===== config.mk =====
export PLATFORM = asap7
export DESIGN_NAME = tim_counter
export DESIGN_NICKNAME = d
export VERILOG_FILES = /design/src/rtl/tim_counter_pkg.sv /design/src/rtl/tim_counter_reg_n.sv /design/src/rtl/tim_counter.sv
export SDC_FILE = /design/constraint.sdc
export NUM_CORES = 1
export LEC_CHECK = 0
export BUFFER_PORTS_ARGS = -buffer_cell BUFx2_ASAP7_75t_R
export CELL_PAD_IN_SITES_DETAIL_PLACEMENT = 1
export CELL_PAD_IN_SITES_GLOBAL_PLACEMENT = 2
export CORE_MARGIN = 0.75
export CORE_UTILIZATION = 34
export CORNER = WC
export CTS_CLUSTER_SIZE = 14
export DETAILED_ROUTE_END_ITERATION = 10
export GPL_TIMING_DRIVEN = 1
export PLACE_DENSITY = 0.85
export SYNTH_ARGS = -nofsm -noshare
export SYNTH_HDL_FRONTEND = slang
export SYNTH_SLANG_ARGS = --single-unit

===== constraint.sdc =====
# times in ps, capacitances in fF
create_clock -name clk -period 890 [get_ports clk]
set_input_delay 0 -clock clk [delete_from_list [all_inputs] [get_ports clk]]
set_output_delay 0 -clock clk [all_outputs]
set_load 1 [all_outputs]

===== src/rtl/tim_counter_pkg.sv =====
// Shared types and default constants for the Morse pulse-duration timer.
package tim_counter_pkg;

  typedef enum logic [1:0] {
    IDLE  = 2'd0,
    MARK  = 2'd1,
    SPACE = 2'd2,
    DONE  = 2'd3
  } state_e;

  localparam int WID_D     = 32;
  localparam int NSLOT_D   = 5;
  localparam int GAP_MAX_D = 30;
  localparam int MIN_GAP_D = 2;
  localparam int SLOT_W    = 3;

endpackage


===== src/rtl/tim_counter_reg_n.sv =====
// Generic N-bit storage register with write enable and active-low async clear.
module reg_n #(
  parameter int N = 32
) (
  input  logic         clk_i,
  input  logic         rst_ni,
  input  logic         en_i,
  input  logic [N-1:0] d_i,
  output logic [N-1:0] q_o
);

  always_ff @(posedge clk_i or negedge rst_ni) begin
    if (!rst_ni) begin
      q_o <= '0;
    end else if (en_i) begin
      q_o <= d_i;
    end
  end

endmodule


===== src/rtl/tim_counter.sv =====
// Morse pulse-duration timer: times each key-down pulse, records up to NSLOT of them
// and flags end-of-message after a long gap. Optional min-gap check: TIM_COUNTER_MIN_GAP_EN.
module tim_counter
  import tim_counter_pkg::*;
#(
  parameter int WID     = WID_D,
  parameter int NSLOT   = NSLOT_D,
  parameter int GAP_MAX = GAP_MAX_D
`ifdef TIM_COUNTER_MIN_GAP_EN
  , parameter int MIN_GAP = MIN_GAP_D
`endif
) (
  input  logic                  clk,
  input  logic                  reset,
  input  logic                  sig_in,
  output logic [WID-1:0]        ct,
  output logic [NSLOT*WID-1:0]  value,
  output logic [SLOT_W-1:0]     slot_ct,
  output logic                  m_end,
  output logic                  valid
);

  localparam logic [WID-1:0]    GAP_LIM   = WID'(GAP_MAX);
  localparam logic [SLOT_W-1:0] LAST_SLOT = SLOT_W'(NSLOT - 1);
`ifdef TIM_COUNTER_MIN_GAP_EN
  localparam logic [WID-1:0]    MIN_LIM   = WID'(MIN_GAP);
`endif

  state_e              state_q, state_d;
  logic [WID-1:0]      ct_q, ct_d;
  logic [SLOT_W-1:0]   slotCt_q, slotCt_d;
  logic                ovf_q, ovf_d;
  logic                mEnd_q, mEnd_d;
  logic                valid_q, valid_d;
  logic                sigPrev_q;
  logic                errFlag;
  logic                rise, fall;
  logic                capStrobe;
  logic [WID-1:0]      ctInc;
  logic                resetN;

  assign rise   = sig_in & ~sigPrev_q;
  assign fall   = ~sig_in & sigPrev_q;
  // Saturating increment doubles as the capture value, so ct+1 equals the pulse length.
  assign ctInc  = (ct_q == '1) ? ct_q : ct_q + 1'b1;
  assign resetN = ~reset;

`ifdef TIM_COUNTER_MIN_GAP_EN
  logic err_q, err_d;
  assign errFlag = err_q;

  always_ff @(posedge clk or posedge reset) begin
    if (reset) begin
      err_q <= 1'b0;
    end else begin
      err_q <= err_d;
    end
  end
`else
  assign errFlag = 1'b0;
`endif

  always_ff @(posedge clk or posedge reset) begin
    if (reset) begin
      state_q   <= IDLE;
      ct_q      <= '0;
      slotCt_q  <= '0;
      ovf_q     <= 1'b0;
      mEnd_q    <= 1'b0;
      valid_q   <= 1'b0;
      sigPrev_q <= 1'b0;
    end else begin
      state_q   <= state_d;
      ct_q      <= ct_d;
      slotCt_q  <= slotCt_d;
      ovf_q     <= ovf_d;
      mEnd_q    <= mEnd_d;
      valid_q   <= valid_d;
      sigPrev_q <= sig_in;
    end
  end

  always_comb begin
    state_d   = state_q;
    ct_d      = ct_q;
    slotCt_d  = slotCt_q;
    ovf_d     = ovf_q;
    mEnd_d    = mEnd_q;
    valid_d   = valid_q;
    capStrobe = 1'b0;
`ifdef TIM_COUNTER_MIN_GAP_EN
    err_d     = err_q;
`endif
    case (state_q)
      IDLE: begin
        if (rise) begin
          ct_d    = '0;
          state_d = MARK;
        end
      end
      MARK: begin
        if (fall) begin
          capStrobe = 1'b1;
          ct_d      = '0;
          state_d   = SPACE;
        end else begin
          ct_d = ctInc;
        end
      end
      SPACE: begin
        // A new pulse wins over the gap timeout when both land on the same edge.
        if (rise) begin
          if (slotCt_q < LAST_SLOT) begin
            slotCt_d = slotCt_q + 1'b1;
          end else begin
            ovf_d = 1'b1;
          end
`ifdef TIM_COUNTER_MIN_GAP_EN
          if (ct_q < MIN_LIM) begin
            err_d = 1'b1;
          end
`endif
          ct_d    = '0;
          state_d = MARK;
        end else begin
          ct_d = ctInc;
          if (ct_q > GAP_LIM) begin
            state_d = DONE;
            mEnd_d  = 1'b1;
            valid_d = ~ovf_q & ~errFlag;
          end
        end
      end
      DONE: begin
      end
      default: begin
        state_d = IDLE;
      end
    endcase
  end

  // Pulses beyond the last slot are timed but never stored.
  for (genvar i = 0; i < NSLOT; i++) begin : g_slot
    reg_n #(.N(WID)) u_slot (
      .clk_i  (clk),
      .rst_ni (resetN),
      .en_i   (capStrobe && (slotCt_q == SLOT_W'(i)) && !ovf_q),
      .d_i    (ctInc),
      .q_o    (value[WID*i +: WID])
    );
  end

  assign ct      = ct_q;
  assign slot_ct = slotCt_q;
  assign m_end   = mEnd_q;
  assign valid   = valid_q;

endmodule


# Word level (Yosys, flattened, before mapping)
# Cells that the tools add are included.
# totals
reg_bits	201
output_inout_bits	197
elab_cells	64
# classes
n_addsub	2
order_cmp	2
eq_ne	10
muxes	12
bitwise	7
n_reduce_logical	19
# ops
cell	n
32-bit 2-to-1 mux	4
32-bit case mux with 3 select lines	1
32-bit by 1-bit adder with 32-bit output (second input constant)	1
32-bit equality test (second input constant)	1
32-bit by 5-bit > comparator with 1-bit output (second input constant)	1
1-bit logical AND	10
3-bit AND reduction	3
2-bit 2-to-1 mux	4
3-bit by 2-bit equality test with 1-bit output (second input constant)	2
2-bit case mux with 3 select lines	1
1-bit inverter	5
2-bit != test (second input constant)	2
4-bit AND reduction	1
3-bit by 1-bit adder with 3-bit output (second input constant)	1
3-bit by 1-bit equality test with 1-bit output (second input constant)	1
3-bit equality test (second input constant)	1
3-bit logical NOT	1
3-bit less-than comparator (second input constant)	1
3-bit != test (second input constant)	1
3-bit nonzero test	1
1-bit bitwise AND	2
2-bit by 1-bit equality test with 1-bit output (second input constant)	1
2-bit equality test (second input constant)	1
2-bit logical NOT	1
3 further kinds	4

# Longest topological paths before layout
# Gate-level depths: netlist of the first run.
# logic_depth
ltp_word	6
ltp_mapped	9
mapped_depth_nobuf	5

# Cells and area by module
# Synthesis of the first run repeated with hierarchy kept, for this count alone.
# unflattened
cells_unflattened	1010
hier_area_um2	146.762
# by_module_without_submodules
mod	n_inst	cells_each	area_each_um2	seq_area_each_um2
reg_n	5	136	20.893	12.131
tim_counter	1	330	42.297	15.542

# Worst setup path before layout of the first run
# Ideal clock, no wire load.
# synth_path
path_kind	register to register
startpoint	register ct_q[13] (netlist: ct[13])
endpoint	register g_slot[0].u_slot.q_o[26]
setup_time_ps	34.4
arrival_ps	485.4
required_ps	855.6
slack_ps	370.2
path_stages_with_launch	8
n_path_buf	2
period_less_slack_ps	519.8
cell_sequence	DFFASRHQNx1 OR4x1 OR4x1 BUFx6f OR3x1 BUFx4f OAI21x1 OA21x2
# synth_between
elab_chain_len	2
elab_cells_between_ends	3
classes_between	add/sub (1); eq/ne (1); mux (1)
# synth_lines
item	line_no	rtl
from (decl)	tim_counter.sv:30	logic [WID-1:0] ct_q, ct_d;
from (signal assigned)	tim_counter.sv:74	ct_q <= ct_d;
32-bit by 1-bit adder with 32-bit output or 32-bit equality test (tied branches)	tim_counter.sv:45	assign ctInc = (ct_q == '1) ? ct_q : ct_q + 1'b1;
32-bit 2-to-1 mux *	tim_counter.sv:45	
to (signal assigned)	tim_counter_reg_n.sv:16	q_o <= d_i;
to (decl)	tim_counter_reg_n.sv:9	output logic [N-1:0] q_o
# Mark *: on every way between the ends. The rest lies on a longest branch, timed or not.
# A chain may end at the register's enable or synchronous reset.

# Worst setup path after layout of the first run
# layout_path
startpoint	register ct_q[0] (netlist: ct[0])
endpoint	register g_slot[4].u_slot.q_o[21]
# layout_between
elab_chain_len	2
elab_cells_between_ends	3
classes_between	add/sub (1); eq/ne (1); mux (1)
# layout_lines
item	line_no
32-bit by 1-bit adder with 32-bit output or 32-bit equality test (tied branches)	tim_counter.sv:45
32-bit 2-to-1 mux *	tim_counter.sv:45
to (signal assigned)	tim_counter_reg_n.sv:16
to (decl)	tim_counter_reg_n.sv:9
# Marked as above.

==> summary.md, run 1 <==
| Metric | Value |
|---|---|
| Status | `complete, no violations` |
| Peak Freq | `1480 MHz` |
| Xor and xnor area share after synthesis | `1.236%` |
| WHS | `16.10 ps` |
| DR DRC count | `0` |
| Worst Path Buf+Inv | `1` |
| Largest net degree at the start of global routing | `76` |
| CTS tree | `done` |
| WS Path Type | `reg2reg` |
| H-tree depth | `1` |
| Worst setup margin | `214.2 ps` |
| Global route overflow | `0` |
| Avg Inst Size Synth | `0.1451 um^2` |
| Post-synth top area share | `52.53%` |
| Worst-Skew Late Latency | `145 ps` |
| Routed WL | `3885 um` |
| Post-synthesis sequential area ratio | `52.53%` |
| Critical path startpoint | `ct[0]$_DFFE_PP0P_` |
| CTS Buf Count | `26` |
| Hold Path Class | `in2async` |
| Most common cell after layout, fill and taps aside | `BUFx2` |
| Root Driver | `BUFx4` |
| Final Hold Fails | `0` |
| Worst Max-Slew Pin Slew | `251.9 ps` |
| Row count | `76` |
| Diode count | `0` |
| Worst EP required | `998 ps` |
| Largest family of logic cells by synthesized area | `compound AO/OA/AOI/OAI gates` |
| Post-DRT Antenna Nets | `0` |
| Initial Util | `34.27%` |
| Vias in the first global route | `9701` |
| Crit path time final | `675.8 ps` |
| I/O pin total | `200` |
| Synth Warn # | `1` |
| Cells along the critical path | `OR5x1, OR3x2, NOR3x1, BUFx2, AO21x1, OA21x2` |
| CP max FO | `25` |
| Worst Clk Skew | `11.90 ps` |
| DP HPWL | `2814 um` |
| GPL Wtd Cong | `0.5673` |
| Port Buffers | `199` |
| Netlist cell types | `35` |
| Die area | `490.8 um^2` |
| Area contributors post-synth | `DFFASRHQNx1, OA21x2, NAND2x1` |
| Synthesized area | `145.1 um^2` |
| Worst reg-to-reg setup slack | `214 ps` |
| Final Slew Violations | `0` |
| Crit path depth | `6` |
| Period utilisation layout | `75.93%` |
| FF-to-FF End | `g_slot[4].u_slot.q_o[21]$_DFFE_PP0P_` |
| Area leader, netlist | `DFFASRHQNx1` |
| Nets | `1391` |
| Slowest-stage cell, CP | `DFFASRHQNx1` |
| Reg2reg start | `ct[0]$_DFFE_PP0P_` |
| CP peak stage delay | `125 ps` |
| Critical path startpoint category | `flip-flop` |
| First-pass DRT Iterations | `2` |
| Cells after synthesis | `1000` |
| Max Cap Violations | `0` |
| Max clock buf depth | `3` |
| CP arrival | `784 ps` |
| Pre-CTS WS | `219.8 ps` |
| Fill count | `2692` |
| CORE AREA | `423.3 um^2` |
| Crit path capture type | `flip-flop` |
| Most frequent cells in the layout | `BUFx2, INVx1, DFFASRHQNx1, TIEHIx1, OA21x2` |
| M2 WL | `1559 um` |
| Total GRT Usage | `9.529%` |
| Area delta synth->final | `21.81%` |
| Worst slew margin | `21.28%` |
| Worst vdd ir | `1.502 mV` |
| PwrDens | `5088 mW/mm^2` |
| Compound-Gate Fraction of Synth Area | `19.97%` |
| Die H | `22.16 um` |
| Adder-cell share of the synthesized area | `0%` |
| Flops & latches, synth | `201` |
| Global-route wire length before repair | `5821 um` |
| Reg clk slew, reported paths | `23 ps` |
| Delay-heaviest family, CP | `simple AND/OR/NAND/NOR gates` |
| Initial DRC count | `228` |
| DR WL M4 | `334 um` |
| DIE WIDTH | `22.16 um` |
| LEAKAGE | `1.744 uW` |
| DR vias | `10680` |
| Util after Layout | `41.74%` |
| Reg2reg path depth | `6` |
| Fraction of layout cells with a size suffix above 1 | `33.55%` |
| M3 wire length | `1857 um` |
| Simple-Gate Fraction of Synth Area | `16.75%` |
| Num Clock Sinks | `201` |
| Vias/cell | `6.865` |
| Drt wl/cell | `2.497 um` |
| Setup TNS Final | `0 ps` |
| CP endpoint | `g_slot[4].u_slot.q_o[21]$_DFFE_PP0P_` |
| Final count of negative-setup-slack endpoints | `0` |
| RSZ-0062 raised after global routing | `no` |
==> Yosys cell counts <==
cell type	count
INVx1	202
DFFASRHQNx1	201
OA21x2	119
NAND2x1	113
BUFx2	54
AO21x1	40
AND2x2	33
OR3x1	30
AOI22x1	22
OR4x1	22
AOI21x1	19
NOR2x1	18
OAI21x1	17
OR2x2	15
AO22x2	14
AND4x1	10
AO22x1	10
AND3x1	9
XNOR2x2	9
NOR3x1	5
OA22x2	5
OR5x1	5
AND5x1	4
BUFx6f	4
AO221x1	3
OA211x2	3
OA31x2	3
BUFx3	2
BUFx4f	2
XNOR2x1	2
AO21x2	1
AO32x1	1
AOI211x1	1
OR3x2	1
TIEHIx1	1
==> area by class of cell <==
type	count	area [um^2]	area share, %
tap	152	4.432	2.508
timing repair buffer	222	16.50	9.341
tie	201	8.792	4.976
clock inverter	3	0.2333	0.1320
inverter	202	8.908	5.042
multi-input combinational	534	55.07	31.17
clock buffer	41	6.561	3.713
sequential	201	76.20	43.12
==> state kept, by name (all words and copies together) (netlist names) <==
signal / cells
g_slot.u_slot.q_o: 160
ct: 32
slot_ct: 3
state_q: 2
m_end: 1
ovf_q: 1
sigPrev_q: 1
valid: 1
==> cells by family (layout without fill, tap and decap cells) <==
family,after synthesis,in the layout
compound gates,258,258
other cells,1,201
simple gates,265,265
flops,201,201
buf+inv,264,468
xor+xnor,11,11
==> worst register-to-register path, delay by kind of cell, from the launching register on <==
kind,cells,stage delay [ps]
flops,1,125
compound gates,2,130
buf+inv,1,100
simple gates,3,286
==> timing repair <==
action,CTS,global route
endpoints found under the setup margin,0,0
setup buffers,0,0
hold buffers,11,0
endpoints found under the hold margin,72,0
==> through the flow <==
| stage | power, uW | area, um^2 | instances |
|---|---|---|---|
| 2_1_floorplan | 600.4 | 153.8 | 1200 |
| 3_3_place_gp | 714.5 | 169.0 | 1501 |
| 3_5_place_dp | 717.8 | 169.0 | 1501 |
| 4_1_cts | 906.5 | 176.7 | 1556 |
| 5_1_grt | 938.3 | 176.7 | 1556 |
| 6_report | 899.0 | 176.7 | 1556 |
==> report_power, final <==
part           switching, uW  leakage [uW]  internal, uW
combinational            149          1.14           187
clock                   76.6         0.126           111
sequential              63.8         0.480           310
total                    289          1.74           608
==> layer usage <==
| metal | track usage (%) | share of wire, % |
|---|---|---|
| M4 | 2.538 | 8.6 |
| M2 | 23.02 | 40 |
| M5 | 2.136 | 3.4 |
| M6 | 0 | 0 |
| M3 | 19.09 | 48 |
| M7 | 0 | 0 |
==> worst min path at each step <==
| stage | end | slack, ps |
|---|---|---|
| finish | g_slot[1].u_slot.q_o[21]$_DFFE_PP0P_ | 16 |
| global route | g_slot[1].u_slot.q_o[21]$_DFFE_PP0P_ | 14 |
| CTS | g_slot[1].u_slot.q_o[21]$_DFFE_PP0P_ | 17 |
| detailed placement | sigPrev_q$_DFF_PP0_ | 21 |
| global placement | sigPrev_q$_DFF_PP0_ | 21 |
| floorplan | sigPrev_q$_DFF_PP0_ | -19 |
Note: power is estimated with default switching activity, not from simulation.
==> run 2, diff against run 1 <==
==> constraint.sdc (replaced) <==
# times in ps, capacitances in fF
create_clock -name clk -period 595 [get_ports clk]
set_input_delay 0 -clock clk [delete_from_list [all_inputs] [get_ports clk]]
set_output_delay 0 -clock clk [all_outputs]
set_load 1 [all_outputs]
==> run 2 against run 1 <==
  * Combinational power increased by 53%
  * Sequential power increased by 48%
  * Design area increased by 1.5%
  * First-iteration DRC count decreased by 11%
  * Die area unchanged
  * Register-to-register slack got worse by 170 ps
  * Hold slack improved by 10 ps
  * Maximum frequency increased by 22%
  * Total power increased by 50%
  * Wire length increased by 1.1%
  * Critical endpoint is now g_slot[4].u_slot.q_o[13]$_DFFE_PP0P_
==> summary.md, run 2 (same netlist as run 1, synthesis figures left out) <==
| Metric | Value |
|---|---|
| Hold buffer count at cts | `10` |
| Setup TNS Final | `0 ps` |
| Routed WL | `3929 um` |
| Total GRT Usage | `9.531%` |
| Worst vdd ir | `2.314 mV` |
| Global-route wire length before repair | `5809 um` |
| Placed Cells | `1537` |
| GPL Wtd Cong | `0.5790` |
| DR vias | `10910` |
| Fraction of layout cells with a size suffix above 1 | `35.12%` |
| Final count of negative-setup-slack endpoints | `0` |
| Area delta synth->final | `23.61%` |
| CP arrival | `657 ps` |
| Worst slew margin | `20.08%` |
| Period utilisation layout | `92.85%` |
| Clock network power share | `20.6%` |
| Worst setup margin | `42.55 ps` |
| Worst Clk Skew | `11.41 ps` |
| Max clock buf depth | `3` |
| CP max FO | `15` |
| Critical path startpoint category | `flip-flop` |
| Num Clock Sinks | `201` |
| Post-CTS setup buffer count | `0` |
| Crit path time final | `552.5 ps` |
| Largest net degree at the start of global routing | `81` |
| Peak Freq | `1810 MHz` |
| Die H | `22.16 um` |
| Status | `complete, no violations` |
| Post-DRT Antenna Nets | `0` |
| RSZ-0062 raised after global routing | `no` |
| DR DRC count | `0` |
| Global route overflow | `0` |
| Max Cap Violations | `0` |
| DIE WIDTH | `22.16 um` |
| Post-route insts no fill | `1590` |
| Most frequent cells in the layout | `BUFx2, INVx1, DFFASRHQNx1, TIEHIx1, OA21x2` |
| Worst EP required | `699 ps` |
| Final Hold Fails | `0` |
| Pre-CTS WS | `45.97 ps` |
| Most common cell after layout, fill and taps aside | `BUFx2` |
| Initial Util | `34.27%` |
| Switching share of power | `32.05%` |
| Slowest-stage cell, CP | `DFFASRHQNx1` |
| Row count | `76` |
| Root Driver | `BUFx4` |
| Pint | `913.1 uW` |
| Initial DRC count | `204` |
| CORE AREA | `423.3 um^2` |
| Final Slew Violations | `0` |
| WS Path Type | `reg2reg` |
| Vias in the first global route | `9915` |
| Port Buffers | `199` |
| Logic gate share of total power | `38.2%` |
| CP peak stage delay | `109 ps` |
| CTS tree | `done` |
| Worst-Skew Late Latency | `144 ps` |
| DP HPWL | `2860 um` |
| Delay-heaviest family, CP | `simple AND/OR/NAND/NOR gates` |
| Nets | `1427` |
| Max FFs per register | `160` |
| Worst Path Buf+Inv | `1` |
| Crit path capture type | `flip-flop` |
| First-pass DRT Iterations | `4` |
| Diode count | `0` |
| LEAKAGE | `1.800 uW` |
| Die area | `490.8 um^2` |
| Design area | `179.3 um^2` |
| H-tree depth | `1` |
| Reg with most FFs | `g_slot.u_slot.q_o` |
| Fill count | `2710` |
| Worst Max-Slew Pin Slew | `255.7 ps` |
| CTS Buf Count | `26` |
| I/O pin total | `200` |
| DP Area | `171.7 um^2` |
| Flop pwr share | `41.3%` |
| PwrDens | `7509 mW/mm^2` |
| Drt wl/cell | `2.471 um` |
| Cells along the critical path | `OR5x1, OR3x2, BUFx3, OR3x1, XNOR2x1, AOI22x1` |
| Reg clk slew, reported paths | `23 ps` |
| Sw Pwr | `431.6 uW` |
| Hold Path Class | `in2async` |
| Vias/cell | `6.858` |
| WHS | `26.49 ps` |
==> run 2: changes by cell type in the layout (fill, tap and decap cells not counted), sizes merged <==
cell  previous run  this run
INV            205       202
BUF            263       300
==> run 2: stage by stage <==
stage	util (%)	power, uW
floorplan	-	897.4
global placement	40.57	1072
detailed placement	40.57	1078
CTS	42.34	1357
global route	42.36	1404
finish	42.36	1346
==> run 2: cell type report <==
class | instances | area, um^2 | area share (%)
flip-flops and latches | 201 | 76.20 | 42.49
well taps | 152 | 4.432 | 2.472
repair buffers | 258 | 19.25 | 10.73
multi-input cells | 534 | 55.07 | 30.71
clock buffers | 42 | 6.663 | 3.716
tie cells | 201 | 8.792 | 4.903
inverters | 202 | 8.908 | 4.968
==> run 2: path summary, 6_finish.rpt <==
check	start	to	slack, ps	cells after the start
setup / recovery	ct[3]$_DFFE_PP0P_	g_slot[4].u_slot.q_o[13]$_DFFE_PP0P_	43	6
hold / removal	reset	g_slot[2].u_slot.q_o[17]$_DFFE_PP0P_	26	7
setup reg to reg	ct[3]$_DFFE_PP0P_	g_slot[4].u_slot.q_o[13]$_DFFE_PP0P_	43	6
hold reg to reg	m_end$_DFFE_PP0P_	m_end$_DFFE_PP0P_	83	1
max in group asynchronous	reset	g_slot[2].u_slot.q_o[22]$_DFFE_PP0P_	465	7
min in group clk	sig_in	sigPrev_q$_DFF_PP0_	36	7
==> run 2: layer usage <==
metal	part of all wire, %	vias up	wire, um	GRT usage [%]
M3	48	636	1892	19.17
M2	39	6267	1545	22.75
M4	9.1	151	356	2.578
M1	-	3851	-	-
M5	3.4	0	134	2.285
M6	0	0	0	0
M7	0	-	0	0
==> run 2: tightest hold or removal path, delay by kind of cell <==
kind / cells / cell delay [ps]
buf+inv: 7 / 212
==> run 2: power groups by stage <==
stage	sequential [uW]	combinational, uW	clock [uW]
4_1_cts	556	521	281
2_1_floorplan	540	357	0
3_3_place_gp	561	511	0
3_5_place_dp	560	518	0
5_1_grt	564	547	293
6_report	556	514	277
==> run 3, diff against run 2 <==
--- a/config.mk
+++ b/config.mk
@@ -6,15 +6,13 @@
 export NUM_CORES = 1
 export LEC_CHECK = 0
 export BUFFER_PORTS_ARGS = -buffer_cell BUFx2_ASAP7_75t_R
-export CELL_PAD_IN_SITES_DETAIL_PLACEMENT = 1
-export CELL_PAD_IN_SITES_GLOBAL_PLACEMENT = 2
 export CORE_MARGIN = 0.75
-export CORE_UTILIZATION = 34
+export CORE_UTILIZATION = 52
 export CORNER = WC
 export CTS_CLUSTER_SIZE = 14
 export DETAILED_ROUTE_END_ITERATION = 10
 export GPL_TIMING_DRIVEN = 1
-export PLACE_DENSITY = 0.85
+export PLACE_DENSITY = 0.86
 export SYNTH_ARGS = -nofsm -noshare
 export SYNTH_HDL_FRONTEND = slang
 export SYNTH_SLANG_ARGS = --single-unit
==> run 3 against run 2 <==
  * Critical path depth is 1 lower
  * Die area is 33% lower
  * Clock power is 13% lower
  * Cell count is 3.6% lower
  * Core utilization is 22 points higher
  * Total power is 3.3% lower
  * Largest power group unchanged
  * Combinational power is 2% lower
  * Register-to-register slack worse by 28 ps
  * Critical endpoint is now g_slot[3].u_slot.q_o[0]$_DFFE_PP0P_
  * Via count is 2.1% lower
  * Count of clock-buffer cells in the layout is 4 lower
==> summary.md, run 3 (same netlist as run 1, synthesis figures left out) <==
| Metric | Value |
|---|---|
| Status | `complete, no violations` |
| Final count of negative-setup-slack endpoints | `0` |
| CP peak stage delay | `136 ps` |
| Worst Max-Slew Pin Slew | `239.9 ps` |
| GPL Wtd Cong | `0.5882` |
| CTS tree | `done` |
| FF-to-FF End | `g_slot[3].u_slot.q_o[0]$_DFFE_PP0P_` |
| Final Slew Violations | `0` |
| CORE AREA | `274.8 um^2` |
| LEAKAGE | `1.751 uW` |
| CP most frequent cell | `OR3x1` |
| Num Clock Sinks | `201` |
| Setup TNS Final | `0 ps` |
| Crit path depth | `5` |
| Reg2reg path depth | `5` |
| M3 wire length | `1603 um` |
| WS Path Type | `reg2reg` |
| CTS Buf Count | `24` |
| Reg2reg start | `ct[5]$_DFFE_PP0P_` |
| Worst Path Buf+Inv | `0` |
| Hold buffer count at cts | `10` |
| Post-CTS setup buffer count | `0` |
| Critical path startpoint | `ct[5]$_DFFE_PP0P_` |
| Global-route wire length before repair | `5060 um` |
| WHS Path Cells | `6` |
| DP HPWL | `2362 um` |
| Design area | `175.9 um^2` |
| Max clock buf depth | `3` |
| Worst reg-to-reg setup slack | `14 ps` |
| Total GRT Usage | `12.02%` |
| Reg clk slew, reported paths | `23 ps` |
| Initial Util | `52.78%` |
| Row count | `61` |
| Die H | `18.20 um` |
| Fill count | `1436` |
| Vias/cell | `6.965` |
| Max FFs per register | `160` |
| Crit path time final | `580.7 ps` |
| Port Buffers | `199` |
| Nets | `1402` |
| Most common cell after layout, fill and taps aside | `BUFx2` |
| Max Cap Violations | `0` |
| CP endpoint | `g_slot[3].u_slot.q_o[0]$_DFFE_PP0P_` |
| Hold Path Class | `in2reg` |
| Reg with most FFs | `g_slot.u_slot.q_o` |
| Worst vdd ir | `5.235 mV` |
| DR WL M4 | `479 um` |
| DP Area | `169.4 um^2` |
| Crit path capture type | `flip-flop` |
| Worst-Skew Late Latency | `141 ps` |
| Largest net degree at the start of global routing | `90` |
| First-pass DRT Iterations | `5` |
| H-tree depth | `1` |
| Pre-CTS WS | `22.79 ps` |
| Diode count | `0` |
| DR vias | `10680` |
| Cells along the critical path | `OR3x1, OR3x2, OR3x1, NAND2x1, OA21x2` |
| Worst Clk Skew | `13.94 ps` |
| Critical path startpoint category | `flip-flop` |
| Area delta synth->final | `21.27%` |
| CP arrival | `687 ps` |
| Worst EP required | `702 ps` |
| Initial DRC count | `235` |
| RSZ-0062 raised after global routing | `no` |
| Final Hold Fails | `0` |
| Worst setup margin | `14.29 ps` |
| CP max FO | `15` |
| Vias in the first global route | `9550` |
| Routed WL | `3331 um` |
| Slowest-stage cell, CP | `OR3x1` |
| DR DRC count | `0` |
| Fraction of layout cells with a size suffix above 1 | `33.88%` |
| M2 WL | `1127 um` |
| Delay-heaviest family, CP | `simple AND/OR/NAND/NOR gates` |
| Period utilisation layout | `97.60%` |
| Worst slew margin | `25.04%` |
| DIE WIDTH | `18.20 um` |
| PwrDens | `7404 mW/mm^2` |
| I/O pin total | `200` |
| Post-DRT Antenna Nets | `0` |
| Drt wl/cell | `2.173 um` |
| Global route overflow | `0` |
| Die area | `331.3 um^2` |
| Root Driver | `BUFx4` |
| Peak Freq | `1722 MHz` |
| Most frequent cells in the layout | `BUFx2, INVx1, DFFASRHQNx1, TIEHIx1, OA21x2` |
| Util after Layout | `64.01%` |
run 3: area by class of cell:
| type | instances | area, um^2 | area share, % |
|---|---|---|---|
| multi-input cells | 534 | 55.07 | 31.31 |
| flip-flops and latches | 201 | 76.20 | 43.32 |
| tie cells | 201 | 8.792 | 4.998 |
| inverters | 202 | 8.908 | 5.064 |
| repair buffers | 235 | 17.74 | 10.09 |
| well taps | 122 | 3.558 | 2.022 |
| clock buffers | 38 | 5.642 | 3.208 |
run 3: per-layer routing:
metal	part of all wire (%)	global-route usage, %	up-vias
M1	-	-	3799
M2	34	29.61	5847
M3	48	24.08	888
M4	14	2.795	143
M5	3.6	2.776	0
M6	0	0	0
M7	0	0	-
run 3: power breakdown:
part / switching (uW) / internal (uW)
sequential: 91.9 / 464
combinational: 221 / 282
clock: 104 / 138
total: 416 / 884
run 3: worst min-delay path, delay by kind of cell:
family	cells	cell delay, ps
buffers and inverters	6	171
run 3: how the worst min path moves through the flow:
stage                      start                   to
after floorplan           sig_in  sigPrev_q$_DFF_PP0_
after global placement    sig_in  sigPrev_q$_DFF_PP0_
after detailed placement  sig_in  sigPrev_q$_DFF_PP0_
after CTS                 sig_in  sigPrev_q$_DFF_PP0_
after global routing      sig_in  sigPrev_q$_DFF_PP0_
final                     sig_in  sigPrev_q$_DFF_PP0_
run 3: stage by stage:
| step | power, uW | cells | hold WS (ps) |
|---|---|---|---|
| floorplan | 897.4 | 1200 | -18.86 |
| global placement | 1058 | 1485 | 20.19 |
| detailed placement | 1064 | 1485 | 21.57 |
| CTS | 1306 | 1533 | 7.055 |
| global route | 1352 | 1533 | 7.546 |
| finish | 1302 | 1533 | 10.87 |
